--- config.mk ---
export PLATFORM = asap7
export DESIGN_NAME = toy_mem_resp
export DESIGN_NICKNAME = d
export VERILOG_FILES = /design/src/rtl/toy_pkg.sv /design/src/rtl/toy_mem_array.sv /design/src/rtl/toy_mem_resp.sv
export SDC_FILE = /design/constraint.sdc
export NUM_CORES = 2
export LEC_CHECK = 0
export BUFFER_PORTS_ARGS = -buffer_cell BUFx2_ASAP7_75t_R
export CAP_MARGIN = 40
export CORE_AREA = 1 1 65.7 65.9
export CORNER = BC
export CTS_BUF_LIST = BUFx4_ASAP7_75t_R BUFx8_ASAP7_75t_R BUFx16f_ASAP7_75t_R
export CTS_CLUSTER_DIAMETER = 5
export DETAILED_ROUTE_END_ITERATION = 8
export DIE_AREA = 0 0 66.7 66.9
export PLACE_DENSITY = 0.48
export SLEW_MARGIN = 10
export SYNTH_ARGS = -nofsm -noshare
export SYNTH_HDL_FRONTEND = slang
export SYNTH_SLANG_ARGS = --single-unit
--- constraint.sdc ---
# times in ps, capacitances in fF
create_clock -name CLK -period 375 [get_ports CLK]
set_clock_uncertainty 5 [all_clocks]
set_input_delay 0 -clock CLK [delete_from_list [all_inputs] [get_ports CLK]]
set_output_delay 0 -clock CLK [all_outputs]
set_load 3 [all_outputs]
--- src/rtl/toy_pkg.sv ---
// Shared definitions for the toy CPU bus: responder FSM states, RORW encoding and default widths.
package toy_pkg;

   localparam int unsigned DEF_DATA_W = 8;
   localparam int unsigned DEF_ADDR_W = 8;

   localparam logic RORW_READ  = 1'b1;
   localparam logic RORW_WRITE = 1'b0;

   typedef logic [1:0] state_t;

   localparam state_t ST_IDLE = 2'd0;
   localparam state_t ST_BUSY = 2'd1;
   localparam state_t ST_ACK  = 2'd2;

endpackage

--- src/rtl/toy_mem_array.sv ---
// Single-port synchronous RAM; read data is registered and only updates on a read strobe.
module toy_mem_array #(
   parameter int unsigned DATA_W = 8,
   parameter int unsigned ADDR_W = 8
) (
   input  logic              i_clk,
   input  logic              i_rst,
   input  logic              i_we,
   input  logic              i_re,
   input  logic [ADDR_W-1:0] i_addr,
   input  logic [DATA_W-1:0] i_wdata,
   output logic [DATA_W-1:0] o_rdata
);

   logic [DATA_W-1:0] r_mem [2**ADDR_W];
   logic [DATA_W-1:0] r_rdata;

   // Array contents deliberately survive reset.
   always_ff @(posedge i_clk) begin
      if (i_we) begin
         r_mem[i_addr] <= i_wdata;
      end
   end

   always_ff @(posedge i_clk) begin
      if (i_rst) begin
         r_rdata <= '0;
      end else if (i_re) begin
         r_rdata <= r_mem[i_addr];
      end
   end

   assign o_rdata = r_rdata;

endmodule

--- src/rtl/toy_mem_resp.sv ---
// Memory-side responder for the toy CPU bus: request latch, wait-state counter, commit FSM.
// Optional write protection of addresses 0..PROT_TOP is enabled by defining TOY_MEM_WP_EN.
module toy_mem_resp
   import toy_pkg::*;
#(
   parameter int unsigned       DATA_W      = DEF_DATA_W,
   parameter int unsigned       ADDR_W      = DEF_ADDR_W,
   parameter int unsigned       WAIT_CYCLES = 0,
   parameter logic [ADDR_W-1:0] PROT_TOP    = 'h0F
) (
   input  logic              CLK,
   input  logic              RESET,
   input  logic [ADDR_W-1:0] ADDR,
   input  logic [DATA_W-1:0] WDATA,
   input  logic              RORW,
   input  logic              MEM_EN,
   output logic [DATA_W-1:0] RDATA,
   output logic              RDY,
   output logic              ERR
);

   state_t            r_state;
   logic [3:0]        r_cnt;
   logic [ADDR_W-1:0] r_addr;
   logic [DATA_W-1:0] r_wdata;
   logic              r_rorw;
   logic              r_rdy;
   logic              r_err;

   logic w_commit;
   logic w_prot;
   logic w_we;
   logic w_re;

`ifdef TOY_MEM_WP_EN
   assign w_prot = (r_rorw == RORW_WRITE) && (r_addr <= PROT_TOP);
`else
   assign w_prot = 1'b0;
`endif

   // Reset wins over a pending commit so an abandoned access never touches the array.
   assign w_commit = (r_state == ST_BUSY) && (r_cnt == 4'd0) && !RESET;
   assign w_we     = w_commit && (r_rorw == RORW_WRITE) && !w_prot;
   assign w_re     = w_commit && (r_rorw == RORW_READ);

   always_ff @(posedge CLK) begin
      if (RESET) begin
         r_state <= ST_IDLE;
         r_cnt   <= 4'd0;
         r_rdy   <= 1'b0;
         r_err   <= 1'b0;
      end else begin
         case (r_state)
            ST_IDLE: begin
               r_rdy <= 1'b0;
               r_err <= 1'b0;
               if (MEM_EN) begin
                  r_addr  <= ADDR;
                  r_wdata <= WDATA;
                  r_rorw  <= RORW;
                  r_cnt   <= 4'(WAIT_CYCLES);
                  r_state <= ST_BUSY;
               end
            end
            ST_BUSY: begin
               if (r_cnt != 4'd0) begin
                  r_cnt <= r_cnt - 4'd1;
               end else begin
                  r_rdy   <= 1'b1;
                  r_err   <= w_prot;
                  r_state <= ST_ACK;
               end
            end
            ST_ACK: begin
               r_rdy   <= 1'b0;
               r_err   <= 1'b0;
               r_state <= ST_IDLE;
            end
            default: begin
               r_rdy   <= 1'b0;
               r_err   <= 1'b0;
               r_state <= ST_IDLE;
            end
         endcase
      end
   end

   toy_mem_array #(
      .DATA_W (DATA_W),
      .ADDR_W (ADDR_W)
   ) u_array (
      .i_clk   (CLK),
      .i_rst   (RESET),
      .i_we    (w_we),
      .i_re    (w_re),
      .i_addr  (r_addr),
      .i_wdata (r_wdata),
      .o_rdata (RDATA)
   );

   assign RDY = r_rdy;
   assign ERR = r_err;

endmodule

Word level (Yosys, flattened, before mapping)

Memories as Yosys holds them, arrays and structs flattened. A register that Yosys moved wholly into a read port is not among the register bits.
Index checks and enable logic that the tools add are counted.

Memories kept: 1
Input bits: 20
Word-level logic and storage cells: 36
Register bits after elaboration: 24
Output and inout port bits: 10
RAM bits: 2048

Memory list:

| memory        | depth | bits a word | read ports | clocked after memory_dff | write ports | RTL line            | RTL |
|---|---|---|---|---|---|---|---|
| u_array.r_mem | 256   | 8           | 1          | 1                        | 1           | toy_mem_array.sv:15 | `logic [DATA_W-1:0] r_mem [2**ADDR_W];` |

Reduce and logical (&&, ||, !) cells: 13
Equal/unequal tests: 4
Bitwise logic cells: 3
Multiplexer cells: 8
Add/subtract/negate cells: 1

Operator list:

| operator                                                                 | number |
|---|---|
| 4-bit two-way mux                                                        | 2 |
| 4-bit case mux with 2 select lines                                       | 1 |
| 3-bit AND reduction                                                      | 2 |
| 1-bit logical AND                                                        | 4 |
| 4-bit zero test                                                          | 1 |
| 2-bit two-way mux                                                        | 2 |
| 2-bit inequality test (second input constant)                            | 2 |
| 2-bit case mux with 2 select lines                                       | 1 |
| 4-bit nonzero test                                                       | 1 |
| 4-bit by 1-bit subtractor with 4-bit output (second input constant)      | 1 |
| 1-bit NOT                                                                | 3 |
| 2-bit by 1-bit == test with 1-bit output (second input constant)         | 1 |
| 2-bit zero test                                                          | 1 |
| 1-bit two-way mux                                                        | 2 |
| 2-bit by 1-bit inequality test with 1-bit output (second input constant) | 1 |
| 2-bit AND reduction                                                      | 1 |
| 2-bit nonzero test                                                       | 1 |
| 2-bit OR reduction                                                       | 1 |
| 1-bit zero test                                                          | 1 |

Depth between registers and ports, before layout

Depth in word-level cells: 6
Mapped depth: 12
Depth with buffers taken out: 8

Hierarchy

From an unflattened synthesis, not the netlist that was laid out.

Cell total of the unflattened synthesis: 11498
Area, all modules: 1416.593 sq um

Modules (own cells, without submodules):

| module        | times used | area each (sq um) | sequential area each (sq um) | cells each |
|---|---|---|---|---|
| toy_mem_array | 1          | 1402.290          | 599.530                      | 11385 |
| toy_mem_resp  | 1          | 14.303            | 6.998                        | 113 |

Worst setup path after synthesis

No wires, ideal clock.

Path type: register -> register
Start point: register r_addr[0]
End point: register u_array.r_rdata[2] (netlist: u_array.o_rdata[2]), read port of u_array.r_mem
Path buffers: 2
Arrival time: 255.8 ps
Setup slack: 104.1 ps
Period minus slack after synthesis: 270.9 ps
Cell stages (with the launch flop): 11
Data required time: 359.9 ps
Setup time: 10.1 ps
Cells stage by stage: DFFHQNx1 > INVx2 > BUFx2 > BUFx2 > OA211x2 > OA33x2 > AND4x1 > OR4x1 > OR4x1 > AO21x1 > OA211x2

RTL lines:

| what                     | RTL line            | RTL |
|---|---|---|
| start: declaration       | toy_mem_resp.sv:24  | `logic [ADDR_W-1:0] r_addr;` |
| start signal: assignment | toy_mem_resp.sv:58  | `r_addr <= ADDR;` |
| end: declaration         | toy_mem_array.sv:16 | `logic [DATA_W-1:0] r_rdata;` |

==> metrics.yaml <==
final_layout:
  final_area_sq_um: 1670
  n_fill_cell: 19400
  instances_no_fill: 12500
  regArea_sq_um: 607
  final_cell_mix: "AND3x1, DFFHQNx1, AOI21x1, NAND2x1, INVx1"
  antenna_cells: 0
  multi_input_area_sq_um: 725
  areaGrowthSynthToFinish_pct: 14.2
  fin_util_pct: 39.8
  final_common_cell: "AND3x1"
  drive_gt1_share_pct: 25.2
  nNetsFinal: 11500
setup_path:
  critPathKind: "flip-flop to flip-flop"
  cp_top_family: "compound AO/OA/AOI/OAI gates"
  cp.required_ps: 461
  max_stage_delay_ps: 56
  worstPathArrival_ps: 475
  end_kind: "flip-flop"
  critPathSlowestCell: "DFFHQNx3"
  crit_buf_inv: 2
  start_kind: "flip-flop"
  path_cells: "BUFx6f -> BUFx6f -> OA211x2 -> OA33x2 -> AO21x1 -> AND4x1 -> AO22x1 -> OA211x2"
  crit_fanout: 62
timing:
  fin_crit_ps: 389
  tightest_slew_ps: 197
  tns_ps: -37.9
  max_freq_mhz: 2570
  slew_violations: 0
  finalCritPeriodShare_pct: 104
  rsz0062_at_grt: "true"
  whs_ps: 20.7
  finalHoldViolCount: 0
  setup_violations: 5
  layout_setup_ws_ps: -14.1
  slew_headroom_pct: 38.4
power_and_ir_drop:
  p_sw_mw: 10.1
  p_comb_share_pct: 21.3
  switching_share_pct: 30.1
  p_int_mw: 23.5
  ir_drop_mv: 7.04
  p_leak_nw: 1210
  seqPwrFrac_pct: 28.0
  power.density_nw_per_um2: 20200
  clkPwrFrac_pct: 50.7
  power_mw: 33.6
global_route:
  grt_first_pass_wirelength_microns: 63000
  grt.overflow.total: 0
  grt_pass1_vias: 95200
  grt_max_degree: 71
  grt_usage_pct: 11.5
drt:
  drc: 0
  num_vias: 109000
  routed-wl-m3_microns: 21500
  wl_per_cell_microns: 3.57
  wl_m2_microns: 18300
  drtPass1Iterations: 6
  wl_m4_microns: 4080
  wl_microns: 44600
  first_iter_violations: 2784
  vias_per_cell: 8.75
  ant_nets: 0
logic_synthesis:
  ys_warn_count: 1
  ys.flop_type: "DFFHQNx1"
  netlist_area_sq_um: 1460
  syn_nets: 11300
  ys_async_sr_fraction_pct: 0
  syn_avg_cell_area_sq_um: 0.129
  synth_cells: 11300
  yosysSeqAreaShare_pct: 41.6
  yosys_register_bits: 2080
  ys_types: 33
place:
  portBuffers: 28
  place_congestion: 0.585
  dpl_cell_area_sq_um: 1470
  place_inst: 11600
  dp_slack_ps: 11.7
  detailed_place_hpwl_microns: 30300
clock_network:
  h-tree-depth: 5
  clock_sink_count: 2080
  clk_pin_slew_worst_paths_ps: 9
  cts_buffers: 379
  root_buffer: "BUFx16f"
  clk_latency_ps: 106
  cts.path.max_buffers: 4
  cts_tree: "done"
floorplan:
  dieWidth_microns: 66.7
  row_count: 240
  coreArea_sq_um: 4190
  fp.dieArea_sq_um: 4460
  die_h_microns: 66.9
  start_util_pct: 34.8
  io_pins: 30
status:
  violations: "negative setup slack"
  status: "finished with violations"
job:
  max_cap_violations: 0
min_path:
  hold_path.class: "primary input to flip-flop"
[timing repair]
action,in CTS,in global routing
endpoints found under the hold margin,32,0
setup endpoints to repair,0,43
setup buffers,0,13
hold buffers,198,0
resized for setup,0,13
[cells by family after synthesis]
group | share of synthesized area, %
compound gates | 27.4
xor+xnor | 0.0110
buf+inv | 8.93
flops | 41.6
other cells | 0.00300
simple gates | 22.1
[cell type report]
type,count,share of cell area (%)
clock buffer,507,9.03
clock inverter,199,1.44
inverter,1008,2.65
multi-input combinational,7066,43.5
sequential,2080,36.4
tap,722,1.26
tie,1,0.00263
timing repair buffer,935,5.64
[worst paths after layout]
| check | cells past startpoint | end | startpoint | slack [ps] |
|---|---|---|---|---|
| max reg2reg | 8 | u_array.o_rdata[5] | r_addr[1] | -14 |
| min | 10 | u_array.o_rdata[4] | RESET | 21 |
| min reg2reg | 1 | u_array.r_mem[183][1] | u_array.r_mem[183][1] | 30 |
| max | 8 | u_array.o_rdata[5] | r_addr[1] | -14 |
[per-layer routing]
layer | part of all wire, % | GRT usage [%] | up-vias
M1 | - | - | 39800
M5 | 1.8 | 1.48 | 0
M7 | 0 | 0 | -
M3 | 48 | 23.1 | 6188
M6 | 0 | 0 | 0
M2 | 41 | 28.3 | 62800
M4 | 9.1 | 2.95 | 697
[worst register-to-register path, stage by stage (launching register included)]
cell and delay, ps:
DFFHQNx3 56, BUFx6f 22, BUFx6f 52, OA211x2 103, OA33x2 31, AO21x1 23
AND4x1 27, AO22x1 30, OA211x2 27
[power by group through the flow]
stage	logic [mW]	clock network, mW	registers (mW)
5_1_grt	7.38	17.5	9.42
6_report	7.15	17.0	9.42
3_5_place_dp	6.93	0	9.65
4_1_cts	7.04	17.1	9.44
3_3_place_gp	6.84	0	9.71
2_1_floorplan	5.34	0	9.49
[state kept, by name, summed over array words and instances (netlist names)]
name             flops
r_cnt                4
RDY                  1
u_array.o_rdata      8
r_wdata              8
r_addr               8
r_rorw               1
u_array.r_mem     2048
r_state              2
[cells in the mapped netlist (5+ instances only)]
master	n	area share (%)
OA33x2	186	1.9
AO21x1	105	0.63
AO22x1	5	0.045
BUFx3	174	1.0
OR2x2	28	0.17
AND3x1	2111	13
BUFx2	956	4.8
AO33x2	14	0.14
AND2x2	28	0.17
OA21x2	35	0.24
OR4x1	38	0.27
INVx1	1007	3.0
AOI21x1	2035	16
AND4x1	34	0.24
OR3x1	88	0.53
NAND2x1	1306	7.8
OA211x2	996	8.0
BUFx6f	5	0.050
DFFHQNx1	2080	42
NOR2x1	25	0.15
OAI21x1	21	0.17
Note: power is estimated with default switching activity, not from simulation.
